--- config.mk ---
export PLATFORM = asap7
export DESIGN_NAME = codec_cfg_sequencer
export DESIGN_NICKNAME = d
export VERILOG_FILES = /design/src/rtl/codec_cfg_pkg.sv /design/src/rtl/cfg_timer.sv /design/src/rtl/codec_cfg_sequencer.sv
export SDC_FILE = /design/constraint.sdc
export NUM_CORES = 1
export LEC_CHECK = 0
export BUFFER_PORTS_ARGS = -buffer_cell BUFx3_ASAP7_75t_R
export CORE_UTILIZATION = 52
export CORNER = BC
export DETAILED_ROUTE_END_ITERATION = 10
export PLACE_DENSITY = 0.78
export REMOVE_ABC_BUFFERS = 1
export SLEW_MARGIN = 40
export SYNTH_ARGS = -nofsm -noshare
export SYNTH_HDL_FRONTEND = slang
export SYNTH_SLANG_ARGS = --single-unit
--- constraint.sdc ---
# times in ps, capacitances in fF
create_clock -name clk_50 -period 240 [get_ports clk_50]
set_clock_uncertainty 5 [all_clocks]
set_input_delay 48 -clock clk_50 [delete_from_list [all_inputs] [get_ports clk_50]]
set_output_delay 48 -clock clk_50 [all_outputs]
set_load 0.5 [all_outputs]
--- src/rtl/codec_cfg_pkg.sv ---
// Shared constants for the audio codec configuration sequencer: device address,
// register map, boot register table and FSM state encoding.
package codec_cfg_pkg;

  localparam logic [6:0] DEV_ADDR = 7'h1A;
  localparam int         NUM_REGS = 7;

  localparam logic [6:0] R_LHPOUT  = 7'h02;
  localparam logic [6:0] R_ANALOG  = 7'h04;
  localparam logic [6:0] R_DIGITAL = 7'h05;
  localparam logic [6:0] R_IFACE   = 7'h07;
  localparam logic [6:0] R_SRATE   = 7'h08;
  localparam logic [6:0] R_ACTIVE  = 7'h09;
  localparam logic [6:0] R_RESET   = 7'h0F;

  localparam logic [2:0] LAST_IDX      = 3'(NUM_REGS - 1);
  localparam logic [2:0] VOL_ERR_INDEX = 3'd7;

  // Each word is {reg_addr[6:0], reg_data[8:0]}, written in this order at boot
  localparam logic [15:0] CFG_TABLE [0:NUM_REGS-1] = '{
    {R_RESET,   9'h000},
    {R_DIGITAL, 9'h006},
    {R_ANALOG,  9'h010},
    {R_LHPOUT,  9'h179},
    {R_IFACE,   9'h00A},
    {R_SRATE,   9'h000},
    {R_ACTIVE,  9'h001}
  };

  typedef enum logic [2:0] {
    ST_IDLE,
    ST_PWR_WAIT,
    ST_XFER,
    ST_GAP,
    ST_DONE,
    ST_ERROR
  } cfg_state_t;

endpackage

--- src/rtl/cfg_timer.sv ---
// Loadable down-counter shared by the sequencer's power-up, gap and timeout phases.
module cfg_timer #(
  parameter int W = 8
) (
  input  logic         clk_50,
  input  logic         reset_n,
  input  logic         load,
  input  logic [W-1:0] load_val,
  output logic         zero
);

  logic [W-1:0] count;

  always_ff @(posedge clk_50 or negedge reset_n) begin
    if (!reset_n)
      count <= '0;
    else if (load)
      count <= load_val;
    else if (count != '0)
      count <= count - 1'b1;
  end

  assign zero = (count == '0);

endmodule

--- src/rtl/codec_cfg_sequencer.sv ---
// Boot and runtime configuration controller for the audio codec: writes the register
// table through the external I2C engine with retries, then serves volume updates.
module codec_cfg_sequencer
  import codec_cfg_pkg::*;
#(
  parameter int PWRUP_CYCLES   = 50000,
  parameter int GAP_CYCLES     = 500,
  parameter int TIMEOUT_CYCLES = 100000,
  parameter int MAX_RETRY      = 3
) (
  input  logic        clk_50,
  input  logic        reset_n,
  input  logic        start,
  input  logic        vol_req,
  input  logic [6:0]  vol_val,
  output logic        vol_ack,
  output logic        i2c_req,
  output logic [6:0]  i2c_dev,
  output logic [15:0] i2c_word,
  input  logic        i2c_done,
  input  logic        i2c_nack,
  output logic        configured,
  output logic        busy,
  output logic        cfg_error,
  output logic [2:0]  err_index
);

  localparam int CNT_MAX = (PWRUP_CYCLES > GAP_CYCLES)
                         ? ((PWRUP_CYCLES > TIMEOUT_CYCLES) ? PWRUP_CYCLES : TIMEOUT_CYCLES)
                         : ((GAP_CYCLES > TIMEOUT_CYCLES) ? GAP_CYCLES : TIMEOUT_CYCLES);
  localparam int CNT_W   = $clog2(CNT_MAX) + 1;
  localparam int RETRY_W = $clog2(MAX_RETRY + 1);

  // The counter is loaded on entry and the state moves on the cycle it reads zero, so
  // power-up spans PWRUP_CYCLES+1 cycles while gaps and the timeout span exactly their count.
  localparam logic [CNT_W-1:0] PWR_LOAD = CNT_W'(PWRUP_CYCLES);
  localparam logic [CNT_W-1:0] GAP_LOAD = CNT_W'(GAP_CYCLES - 1);
  localparam logic [CNT_W-1:0] TMO_LOAD = CNT_W'(TIMEOUT_CYCLES - 1);

  cfg_state_t         state_q, state_d;
  logic [2:0]         idx_q;
  logic [RETRY_W-1:0] retry_q;
  logic               vol_mode_q;
  logic [6:0]         vol_code_q;
  logic               configured_q, cfg_error_q;
  logic [2:0]         err_index_q;

  logic               start_ok, xfer_ok, xfer_fail, retry_exhausted;
  logic               timer_load, timer_zero;
  logic [CNT_W-1:0]   load_val;
  logic [15:0]        vol_word;

  cfg_timer #(.W(CNT_W)) u_timer (
    .clk_50   (clk_50),
    .reset_n  (reset_n),
    .load     (timer_load),
    .load_val (load_val),
    .zero     (timer_zero)
  );

  assign retry_exhausted = (int'(retry_q) + 1 >= MAX_RETRY);
  assign vol_word        = {R_LHPOUT, 1'b1, 1'b0, vol_code_q};

  always_comb begin
    state_d   = state_q;
    start_ok  = 1'b0;
    vol_ack   = 1'b0;
    xfer_ok   = 1'b0;
    xfer_fail = 1'b0;
    load_val  = '0;
    case (state_q)
      ST_IDLE, ST_ERROR: begin
        if (start) begin
          start_ok = 1'b1;
          state_d  = ST_PWR_WAIT;
        end
      end
      ST_DONE: begin
        if (start) begin
          start_ok = 1'b1;
          state_d  = ST_PWR_WAIT;
        end else if (vol_req) begin
          vol_ack = 1'b1;
          state_d = ST_GAP;
        end
      end
      ST_PWR_WAIT, ST_GAP: begin
        if (timer_zero) state_d = ST_XFER;
      end
      ST_XFER: begin
        // A done arriving on the last timeout cycle still counts as the engine's answer
        if (i2c_done) begin
          xfer_ok   = !i2c_nack;
          xfer_fail = i2c_nack;
        end else if (timer_zero) begin
          xfer_fail = 1'b1;
        end
        if (xfer_ok)
          state_d = (vol_mode_q || idx_q == LAST_IDX) ? ST_DONE : ST_GAP;
        else if (xfer_fail)
          state_d = retry_exhausted ? ST_ERROR : ST_GAP;
      end
      default: state_d = ST_IDLE;
    endcase
    case (state_d)
      ST_PWR_WAIT: load_val = PWR_LOAD;
      ST_GAP:      load_val = GAP_LOAD;
      ST_XFER:     load_val = TMO_LOAD;
      default:     load_val = '0;
    endcase
  end

  assign timer_load = (state_d != state_q);

  always_ff @(posedge clk_50 or negedge reset_n) begin
    if (!reset_n) begin
      state_q      <= ST_IDLE;
      idx_q        <= '0;
      retry_q      <= '0;
      vol_mode_q   <= 1'b0;
      vol_code_q   <= '0;
      configured_q <= 1'b0;
      cfg_error_q  <= 1'b0;
      err_index_q  <= '0;
    end else begin
      state_q <= state_d;
      if (start_ok) begin
        idx_q        <= '0;
        retry_q      <= '0;
        vol_mode_q   <= 1'b0;
        configured_q <= 1'b0;
        cfg_error_q  <= 1'b0;
        err_index_q  <= '0;
      end else if (vol_ack) begin
        vol_mode_q <= 1'b1;
        vol_code_q <= vol_val;
        retry_q    <= '0;
      end else if (xfer_ok) begin
        retry_q <= '0;
        if (!vol_mode_q) begin
          if (idx_q == LAST_IDX) configured_q <= 1'b1;
          else                   idx_q        <= idx_q + 3'd1;
        end
      end else if (xfer_fail) begin
        if (retry_exhausted) begin
          cfg_error_q  <= 1'b1;
          configured_q <= 1'b0;
          err_index_q  <= vol_mode_q ? VOL_ERR_INDEX : idx_q;
        end else begin
          retry_q <= retry_q + 1'b1;
        end
      end
    end
  end

  // Bus fields are driven only while a write is requested, so an idle block shows all zeros
  assign i2c_req    = (state_q == ST_XFER);
  assign i2c_dev    = i2c_req ? DEV_ADDR : '0;
  assign i2c_word   = i2c_req ? (vol_mode_q ? vol_word : CFG_TABLE[idx_q]) : '0;
  assign busy       = !(state_q inside {ST_IDLE, ST_DONE, ST_ERROR});
  assign configured = configured_q;
  assign cfg_error  = cfg_error_q;
  assign err_index  = err_index_q;

endmodule

==> results.txt, run 1 <==
----------------------------------------------------
[Status]
  Result of the run ... finished, violations left
  Violated checks ... setup timing

[Global routing]
  Number of global-route vias before repair ... ~2700
  Maximum number of pins on one net before global-route repair ... 40
  Total global routing overflow ... 0
  Overall routing resource usage ... 0.08825
  First-pass GRT wire length ... 1.228 mm

[Floorplanning]
  Placeable core area ... around 67 sq um
  Die extent in y ... between 10 and 15 um
  Horizontal die dimension ... approximately 10 um
  Initial core utilization ... 0.5394
  Number of core rows ... 30
  I/O pin total ... between 40 and 50
  Area of the die ... around 110 sq um

[Pwr]
  Maximum vdd drop ... between 4000 and 5000 uV
  Power per unit of standard cell area ... roughly 22000 nW/um^2
  Leakage power total ... 32.06 nW
  Total chip power ... about 0.0010 W

[Timing]
  Setup TNS ... -218.1 ps
  Number of pins with negative max-slew slack in the final report ... 0
  Final-report setup violation count ... 25
  Final Cycle Share ... 1.070
  Highest Clock Rate ... around 4000 MHz
  Final critical path time including I/O delays and setup ... about 260 ps
  Actual slew at the worst max-slew pin ... about 86 ps
  Setup repair after global routing missed its margin ... yes
  Relative slew slack ... 0.7304
  Final Hold Violating Endpoints ... 0
  Crit path setup slack, layout ... -16.73 ps

[Drt]
  Routed length on M4 ... ~78 um
  Post-detailed-route via-to-cell ratio ... around 6.5
  Residual DRC ... 0
  Average routed wire per standard cell ... between 1.5 and 2 um
  Antenna Nets Post-Route ... 0
  Detailed-route wire length ... around 800 um
  Number of DRC markers in iteration 0 ... approximately 40
  Wire length on M2 ... approximately 280 um
  Vias ... between 2000 and 3000
  Pre-antenna DRT Iters ... 3
  Detailed-routed wire length on M3 ... around 390 um

[Clock tree]
  Clock net sink count ... 39
  Clock buffers created by TritonCTS ... 5
  Clock tree root driver cell ... BUFx2_ASAP7_75t_R
  Clock tree from TritonCTS ... built
  Worst skew pair latency ... 39 ps
  Maximum clock path buffer count ... 2
  Clock slew at reported path FFs ... 24 ps
  H-tree depth reported by CTS ... 2

[Synth]
  Synth warn ... 1
  Number of synthesized register bits ... 39
  Cell area after synthesis ... about 36 sq um
  Mean instance size in the synthesized netlist ... between 0.1 and 0.15 sq um
  Prevailing post-synth register cell ... DFFASRHQNx1_ASAP7_75t_R
  Portion of the post-synthesis area used by sequential elements ... 0.4095
  Fraction of registers with async set or reset after synthesis ... 1.000
  Yosys cell types ... 38
  Number of instances in the synthesized netlist ... around 270

[Worst setup path]
  Critical Path Start Type ... flop
  Crit Path Class ... reg -> reg
  Critical path capture point type ... flop
  Required time of the worst setup path ... around 260 ps
  CP Data Arrival Time ... 278 ps
  Largest fanout of any net on the critical path ... 5

[Place]
  Final RePlAce weighted congestion ... between 0.5 and 0.6
  Estimated wirelength of the detail-placed design ... between 500 and 600 um
  # port buffers ... 35

[Job]
  Max capacitance violation total ... 0

[Cells and area]
  Number of filler cells placed in the layout ... 346
  Area added between synthesis and finish ... 33.36%
  N_diodes ... 0
  Fraction of final layout cells with drive strength greater than 1 ... 0.4629
  Final Net Count ... a little over 400
  Core Util, Final ... 0.7194

[Hold path]
  Worst min-delay path category ... in -> async

----------------------------------------------------
cells in the final DEF, fill, tap and decap left out, drive strengths merged:
| cell type | synthesis | final |
|---|---|---|
| AO221 | 1 | 1 |
| OA211 | 9 | 9 |
| AND3 | 24 | 24 |
| OR2 | 2 | 2 |
| NAND3 | 1 | 1 |
| AO32 | 3 | 3 |
| NAND2 | 14 | 14 |
| OR4 | 1 | 1 |
| NOR3 | 1 | 1 |
| TIEHI | 1 | 39 |
| OA21 | 22 | 22 |
| AOI221 | 1 | 1 |
| BUF | 23 | 104 |
| OAI22 | 1 | 1 |
| AOI211 | 2 | 2 |
| INV | 31 | 31 |
| MAJ | 1 | 1 |
| XNOR2 | 12 | 12 |
| OAI21 | 3 | 3 |
| AO33 | 1 | 1 |
| AO211 | 1 | 1 |
| TIELO | 1 | 8 |
| DFFASRHQN | 39 | 39 |
| OR5 | 1 | 1 |
| AOI21 | 6 | 6 |
| AND4 | 8 | 8 |
| NOR2 | 7 | 7 |
| AND2 | 14 | 14 |
| AO21 | 20 | 20 |
| AND5 | 2 | 2 |
| OR3 | 12 | 12 |
through the flow:
stage                     setup slack, ps  cells  instance area, sq um  hold WS [ps]
after floorplan                    -59.36    287                 36.26         26.10
after global placement             -12.37    423                 44.72         35.58
after global routing               -22.73    451                 48.14         11.74
after detailed placement           -17.25    423                 44.72         35.85
after CTS                          -17.77    442                 46.66         13.02
final                              -16.73    451                 48.14         12.67
worst paths after layout:
kind	startpoint	endpoint	slack (ps)	cells after the start
min in group clk_50	vol_val[2]	vol_code_q[2]	13	2
max in group asynchronous	reset_n	u_timer.count[11]	197	1
max reg2reg	u_timer.count[11]	u_timer.count[6]	-17	8
max	u_timer.count[11]	u_timer.count[6]	-17	8
min reg2reg	cfg_error	cfg_error	36	1
min	reset_n	configured	13	1
sequential cells by signal, indices dropped and copies added (netlist names):
| name | count |
|---|---|
| cfg_error | 1 |
| configured | 1 |
| err_index | 3 |
| idx_q | 3 |
| retry_q | 2 |
| state_q | 3 |
| u_timer.count | 18 |
| vol_code_q | 7 |
| vol_mode_q | 1 |
power by group:
group          internal [W]  total, W  switching, W
sequential         0.000310  0.000368     0.0000583
combinational      0.000328  0.000566      0.000238
clock             0.0000336  0.000108     0.0000746
total              0.000671   0.00104      0.000371
logic make-up (layout without fill, tap and decap cells):
| logic type | Yosys count | in the layout | share of synthesized area |
|---|---|---|---|
| compound gates | 70 | 70 | 0.2128 |
| xor+xnor | 12 | 12 | 0.05331 |
| fa+ha+maj | 1 | 1 | 0.003635 |
| buf+inv | 54 | 135 | 0.08966 |
| flops | 39 | 39 | 0.4095 |
| other cells | 2 | 47 | 0.002423 |
| simple gates | 87 | 87 | 0.2286 |
layer usage:
layer | up-vias | part of all wire | global-route usage
M1 | 1105 | - | -
M2 | 1615 | 0.36 | 0.2063
M3 | 179 | 0.51 | 0.1753
M4 | 30 | 0.10 | 0.02096
M5 | 0 | 0.031 | 0.02687
M6 | 0 | 0 | 0
M7 | - | 0 | 0
worst max-delay path, stage by stage (launching register included):
cell and delay [ps]:
DFFASRHQNx1_ASAP7_75t_R 47, AND4x2_ASAP7_75t_R 29, AND4x2_ASAP7_75t_R 33, AO32x2_ASAP7_75t_R 28, AOI211x1_ASAP7_75t_R 24, NAND2x1_ASAP7_75t_R 23
BUFx3_ASAP7_75t_R 19, OA211x2_ASAP7_75t_R 20, OA21x2_ASAP7_75t_R 15
synthesized netlist by cell type, types with 2 or more instances:
library cell             instances  area, sq um
DFFASRHQNx1_ASAP7_75t_R         39        14.78
INVx1_ASAP7_75t_R               30        1.312
AND3x1_ASAP7_75t_R              24        2.100
OA21x2_ASAP7_75t_R              22        2.245
AO21x1_ASAP7_75t_R              20        1.750
BUFx2_ASAP7_75t_R               20        1.458
AND2x2_ASAP7_75t_R              14        1.225
NAND2x1_ASAP7_75t_R             14        1.225
XNOR2x2_ASAP7_75t_R             12        1.925
OA211x2_ASAP7_75t_R              9        1.050
OR3x1_ASAP7_75t_R                9       0.7873
NOR2x1_ASAP7_75t_R               7       0.6124
AOI21x1_ASAP7_75t_R              6       0.6998
AND4x1_ASAP7_75t_R               4       0.4082
AND4x2_ASAP7_75t_R               4       0.4666
OAI21x1_ASAP7_75t_R              3       0.3499
OR3x2_ASAP7_75t_R                3       0.3062
AO32x1_ASAP7_75t_R               2       0.2333
AOI211x1_ASAP7_75t_R             2       0.3499
BUFx3_ASAP7_75t_R                2       0.1750
OR2x2_ASAP7_75t_R                2       0.1750
area by class of cell:
type,count,area (sq um),area share
Clock buffer,6,0.4374,0.009085
Multi-Input combinational cell,170,18.33,0.3807
Tap cell,60,1.750,0.03634
Timing Repair Buffer,98,9.331,0.1938
Sequential cell,39,14.78,0.3071
Tie cell,47,2.056,0.04270
Inverter,31,1.458,0.03028
timing repair:
action,CTS,global route
endpoints found under the hold margin,0,0
pin swaps,18,17
endpoints found under the setup margin,35,38
hold buffers,0,0
gates resized for setup,9,15
setup buffers,13,9
Power figures use the tool's default switching activity.
==> run 2: changes to the inputs <==
--- a/config.mk
+++ b/config.mk
@@ -11,6 +11,7 @@
 export DETAILED_ROUTE_END_ITERATION = 10
 export PLACE_DENSITY = 0.78
 export REMOVE_ABC_BUFFERS = 1
+export SETUP_SLACK_MARGIN = 30.0
 export SLEW_MARGIN = 40
 export SYNTH_ARGS = -nofsm -noshare
 export SYNTH_HDL_FRONTEND = slang
==> run 2 against run 1 <==
Net effect: the run still ends with setup timing unresolved; critical path depth decreased by 1; fmax is 1.0% lower; first-iteration DRC count up 54%; cell count grew 1.6%; count of clock-buffer cells in the layout stayed put; die area unchanged; non-clock buffer count grew 7.
==> results.txt, run 2 (synthesized netlist as in run 1, its figures left out) <==
----------------------------------------------------
[Global routing]
  Maximum number of pins on one net before global-route repair ... 40
  First-pass GRT wire length ... between 1 and 1.5 mm
  Overall routing resource usage ... 0.09077
  Total global routing overflow ... 0
  Number of global-route vias before repair ... roughly 2700

[Floorplanning]
  Number of core rows ... 30
  Die extent in y ... about 10 um
  I/O pin total ... 44
  Initial core utilization ... 0.5394
  Area of the die ... about 110 sq um
  Placeable core area ... 66.92 sq um
  Horizontal die dimension ... between 10 and 15 um

[Worst setup path]
  R2R cell count ... 7
  Crit Path Class ... reg -> reg
  Destination of the worst register-to-register timing path ... u_timer.count[9]
  Required time of the worst setup path ... 272 ps
  Crit-path slowest cell ... DFFASRHQNx1_ASAP7_75t_R
  CP Data Arrival Time ... between 200 and 300 ps
  Most frequent cell on the critical path ... AND4x2_ASAP7_75t_R
  Slowest cell delay on critical path ... 49 ps
  Crit Reg-Reg Startpoint ... u_timer.count[11]
  Largest fanout of any net on the critical path ... 7
  Critical path capture point type ... flop
  Critical Path Start Type ... flop
  Cell breakdown of the critical path ... AND4x2, AND4x2, AO32x2, AO211x2, AOI221x1, OA211x2, OA21x2
  Setup slack of the most critical reg-to-reg path ... -19 ps

[Timing]
  Final critical path time including I/O delays and setup ... around 260 ps
  Crit path setup slack, layout ... -19.43 ps
  Final-layout worst hold slack ... between 10 and 15 ps
  Final Hold Violating Endpoints ... 0
  Setup repair after global routing missed its margin ... yes
  Actual slew at the worst max-slew pin ... 87.68 ps
  Relative slew slack ... 0.7260
  Number of pins with negative max-slew slack in the final report ... 0
  Final Cycle Share ... 1.081
  Setup TNS ... -279.7 ps
  Final-report setup violation count ... 29
  Highest Clock Rate ... just under 4000 MHz

[Cells and area]
  Registers with the most flip-flops ... u_timer.count x18, vol_code_q x7
  Register ranked first by flip-flop count ... u_timer.count
  Footprint of the multi-input gates ... 18.60 sq um
  Area taken by flip-flops and latches ... 14.78 sq um
  Fraction of final layout cells with drive strength greater than 1 ... 0.4799
  Final Net Count ... 412
  Area added between synthesis and finish ... 36.47%
  Number of filler cells placed in the layout ... ~330
  Commonest cells after routing, fill and taps aside ... 90 x BUFx3_ASAP7_75t_R, 39 x DFFASRHQNx1_ASAP7_75t_R, 39 x TIEHIx1_ASAP7_75t_R, 28 x INVx1_ASAP7_75t_R
  Most common library cell in the layout ignoring fill and taps ... BUFx3_ASAP7_75t_R
  Core Util, Final ... 0.7362
  Number of standard cells in the final layout excluding fillers ... around 460
  N_diodes ... 0
  Max FFs per register ... 18

[Drt]
  Detailed-route wire length ... approximately 800 um
  Pre-antenna DRT Iters ... 3
  Number of DRC markers in iteration 0 ... 63
  Vias ... 2969
  Average routed wire per standard cell ... between 1.5 and 2 um
  Residual DRC ... 0
  Antenna Nets Post-Route ... 0
  Post-detailed-route via-to-cell ratio ... between 6 and 7

[Clock tree]
  Clock buffers created by TritonCTS ... 5
  Clock net sink count ... 39
  Clock slew at reported path FFs ... ~24 ps
  Clock tree root driver cell ... BUFx2_ASAP7_75t_R
  Clock tree from TritonCTS ... built
  H-tree depth reported by CTS ... 2
  Maximum clock path buffer count ... 2
  Worst skew pair latency ... 39 ps

[Place]
  # port buffers ... 35
  Total instance count after detailed placement ... roughly 420
  Estimated wirelength of the detail-placed design ... around 560 um
  Final RePlAce weighted congestion ... between 0.5 and 0.6

[Job]
  Max capacitance violation total ... 0

[Pwr]
  Maximum vdd drop ... approximately 4600 uV
  Power per unit of standard cell area ... between 20000 and 25000 nW/um^2
  Leakage power total ... approximately 34 nW

[Status]
  Result of the run ... finished, violations left
  Violated checks ... setup timing

[Hold path]
  Worst min-delay path category ... in -> async

----------------------------------------------------
==> run 2: changes by cell type in the layout (fill, tap and decap cells not counted) <==
cell,before,now
AND3x4_ASAP7_75t_R,1,2
NAND2x1_ASAP7_75t_R,13,11
NOR2x2_ASAP7_75t_R,0,1
BUFx3_ASAP7_75t_R,87,90
AND3x2_ASAP7_75t_R,1,0
NOR2x1_ASAP7_75t_R,7,6
BUFx6f_ASAP7_75t_R,10,14
NAND2x2_ASAP7_75t_R,1,3
==> run 2: power by group <==
part           total (W)  switching [W]  internal (W)  leakage (nW)
Clock           0.000108      0.0000748     0.0000336         0.261
Sequential      0.000370      0.0000599      0.000310          4.32
Combinational   0.000587       0.000244      0.000343          29.0
==> run 2: repair_timing <==
| action | 4_1_cts | 5_1_grt |
|---|---|---|
| pin swaps | 22 | 15 |
| resized for setup | 22 | 9 |
| endpoints found under the setup margin | 43 | 44 |
| hold buffers | 0 | 0 |
| setup buffers | 16 | 13 |
==> run 2: critical path, delay by kind of cell (launching register included) <==
kind	cells	cell delay [ps]
compound gates	5	141
flops	1	49
simple gates	2	62
==> run 2: through the flow <==
stage,setup WS [ps],cell area [sq um],total power [W]
global placement,-12.37,44.72,0.0008918
finish,-19.43,49.27,0.001065
detailed placement,-17.25,44.72,0.0008979
global route,-23.72,49.27,0.001098
CTS,-17.77,47.69,0.001024
floorplan,-59.36,36.26,0.0007428
==> run 2: layer usage <==
layer  up-vias  track usage  routed length [um]
M4          34      0.02096                  93
M5           0      0.02765                  25
M1        1119            -                   -
M3         222       0.1790                 399
M2        1594       0.2144                 282
M6           0            0                   0
M7           -            0                   0
==> run 2: layout make-up <==
type	count	share of cell area
multi-input cells	170	0.3776
inverters	31	0.02959
well taps	60	0.03551
repair buffers	105	0.2066
flip-flops and latches	39	0.3001
clock buffers	6	0.008878
tie cells	47	0.04173
==> run 2: worst max path at each step <==
stage | end | cells after the start | from
finish | u_timer.count[9] | 7 | u_timer.count[11]
global route | u_timer.count[9] | 7 | u_timer.count[11]
CTS | u_timer.count[6] | 7 | u_timer.count[11]
detailed placement | u_timer.count[6] | 7 | u_timer.count[3]
global placement | u_timer.count[9] | 7 | u_timer.count[3]
floorplan | u_timer.count[6] | 8 | state_q[0]
==> run 3: changes to the inputs <==
--- a/config.mk
+++ b/config.mk
@@ -6,10 +6,12 @@
 export NUM_CORES = 1
 export LEC_CHECK = 0
 export BUFFER_PORTS_ARGS = -buffer_cell BUFx3_ASAP7_75t_R
-export CORE_UTILIZATION = 52
+export CELL_PAD_IN_SITES_DETAIL_PLACEMENT = 0
+export CELL_PAD_IN_SITES_GLOBAL_PLACEMENT = 2
+export CORE_UTILIZATION = 34
 export CORNER = BC
 export DETAILED_ROUTE_END_ITERATION = 10
-export PLACE_DENSITY = 0.78
+export PLACE_DENSITY_LB_ADDON = 0.1
 export REMOVE_ABC_BUFFERS = 1
 export SETUP_SLACK_MARGIN = 30.0
 export SLEW_MARGIN = 40
==> run 3 against run 2 <==
Net effect: the flow still finishes with violations (setup timing); register-to-register slack improved by 7 ps; fmax increased by 2.8%; cell count increased by 6.1%; critical path depth up 1; worst hold slack worse by 4.9 ps; count of clock-buffer cells in the layout did not move; die area up 42%; design area is 4.1% higher; sequential power about the same; highest routed layer unchanged; first-iteration DRC count shrank 22%.
==> results.txt, run 3 (synthesized netlist as in run 1, its figures left out) <==
----------------------------------------------------
[Drt]
  Average routed wire per standard cell ... ~1.7 um
  Antenna Nets Post-Route ... 0
  Residual DRC ... 0
  Detailed-routed wire length on M3 ... around 430 um
  Vias ... 2929
  Wire length on M2 ... 319 um
  Detailed-route wire length ... around 830 um
  Pre-antenna DRT Iters ... 4
  Routed length on M4 ... roughly 54 um
  Post-detailed-route via-to-cell ratio ... between 6 and 7
  Top Metal Used ... M5
  Number of DRC markers in iteration 0 ... 49

[Timing]
  Actual slew at the worst max-slew pin ... roughly 100 ps
  Final Hold Violating Endpoints ... 0
  Highest Clock Rate ... 3962 MHz
  Relative slew slack ... 0.6795
  Final-layout worst hold slack ... 7.083 ps
  Final-report setup violation count ... 22
  Crit path setup slack, layout ... -12.41 ps
  Number of pins with negative max-slew slack in the final report ... 0
  Setup repair after global routing missed its margin ... yes
  Final Cycle Share ... 1.052
  Final critical path time including I/O delays and setup ... 252.4 ps

[Worst setup path]
  Critical path capture point type ... flop
  Crit Path Class ... reg -> reg
  Largest fanout of any net on the critical path ... 6
  Critical Path Start Type ... flop
  Required time of the worst setup path ... 262 ps
  CP Data Arrival Time ... about 270 ps

[Pwr]
  Maximum vdd drop ... about 5000 uV
  Power per unit of standard cell area ... 21800 nW/um^2
  Leakage power total ... around 36 nW

[Floorplanning]
  I/O pin total ... 44
  Placeable core area ... 102.5 sq um
  Die extent in y ... ~12 um
  Horizontal die dimension ... around 12 um
  Number of core rows ... 37
  Area of the die ... roughly 150 sq um
  Initial core utilization ... 0.3522

[Global routing]
  Number of global-route vias before repair ... 2775
  Overall routing resource usage ... 0.06999
  Total global routing overflow ... 0
  First-pass GRT wire length ... 1.342 mm
  Maximum number of pins on one net before global-route repair ... 40

[Clock tree]
  H-tree depth reported by CTS ... 2
  Clock buffers created by TritonCTS ... 5
  Hold-fix buffer count after cts ... 0
  Worst skew pair latency ... 41 ps
  Clock tree from TritonCTS ... built
  Maximum clock path buffer count ... 2
  Clock net sink count ... 39
  Clock slew at reported path FFs ... roughly 27 ps
  Clock tree root driver cell ... BUFx2_ASAP7_75t_R

[Job]
  Max capacitance violation total ... 0

[Cells and area]
  Final Net Count ... around 420
  Area added between synthesis and finish ... 42.08%
  Most common library cell in the layout ignoring fill and taps ... BUFx3_ASAP7_75t_R
  Fraction of final layout cells with drive strength greater than 1 ... 0.5049
  Max FFs per register ... 18
  Commonest cells after routing, fill and taps aside ... 94 x BUFx3_ASAP7_75t_R, 39 x DFFASRHQNx1_ASAP7_75t_R, 39 x TIEHIx1_ASAP7_75t_R, 27 x INVx1_ASAP7_75t_R
  Register ranked first by flip-flop count ... u_timer.count
  Number of standard cells in the final layout excluding fillers ... roughly 490
  N_diodes ... 0
  Registers with the most flip-flops ... u_timer.count x18, vol_code_q x7

[Status]
  Result of the run ... finished, violations left
  Violated checks ... setup timing

[Place]
  Final RePlAce weighted congestion ... roughly 0.53
  # port buffers ... 35
  Estimated wirelength of the detail-placed design ... about 620 um
  Total instance count after detailed placement ... 450

[Hold path]
  Worst min-delay path category ... in -> async

----------------------------------------------------
## run 3: cell count changes in the layout (fill, tap and decap cells not counted), sizes merged
cell,previous run,this run
BUF,111,123
INV,31,33
## run 3: critical path, cell delays in order, from the launching register on
cell and delay, ps:
DFFASRHQNx1_ASAP7_75t_R 46, AND4x2_ASAP7_75t_R 29, AND5x2_ASAP7_75t_R 33, AO32x2_ASAP7_75t_R 26, AO211x2_ASAP7_75t_R 23, BUFx3_ASAP7_75t_R 13
AO221x1_ASAP7_75t_R 22, OR3x2_ASAP7_75t_R 21, OA211x2_ASAP7_75t_R 21
## run 3: metrics by stage
step	area [sq um]	power [W]	setup WS [ps]	util	setup TNS, ps
after floorplan	36.26	0.0007428	-59.36	-	-897.0
after global placement	46.26	0.0009270	-7.922	0.4514	-91.48
after detailed placement	46.26	0.0009279	-10.81	0.4514	-134.6
after CTS	50.58	0.001106	-10.81	0.4935	-118.9
after global routing	51.29	0.001162	-19.10	0.5004	-381.2
final	51.29	0.001118	-12.41	0.5004	-130.6
## run 3: cell type report
cell class,count,area (sq um)
tie cells,47,2.056
fillers,586,51.21
inverters,31,1.487
multi-input cells,170,18.53
clock buffers,6,0.4374
clock inverters,2,0.1458
repair buffers,117,11.69
flip-flops and latches,39,14.78
well taps,74,2.158
## run 3: repair_timing
item / 4_1_cts / 5_1_grt
cloned: 1 / 0
endpoints found under the setup margin: 45 / 46
resized for setup: 33 / 13
setup buffers: 24 / 3
pin swaps: 24 / 13
## run 3: per-layer routing
layer	GRT usage	up-vias
M4	0.01702	22
M3	0.1527	126
M7	0	-
M1	-	1145
M5	0.01952	0
M2	0.1492	1636
M6	0	0
## run 3: final timing paths
check	startpoint	endpoint	slack, ps	cells after the start
max in group asynchronous	reset_n	u_timer.count[15]	194	1
hold reg to reg	cfg_error	cfg_error	35	1
hold / removal	reset_n	u_timer.count[3]	7	1
setup reg to reg	u_timer.count[3]	u_timer.count[14]	-12	8
setup / recovery	u_timer.count[3]	u_timer.count[14]	-12	8
min in group clk_50	vol_val[2]	vol_code_q[2]	11	2
## run 3: power by group
group	switching [W]	total, W	leakage (nW)	internal, W
Sequential	0.0000568	0.000367	4.32	0.000310
Clock	0.0000878	0.000126	0.359	0.0000383
Combinational	0.000250	0.000626	31.6	0.000376
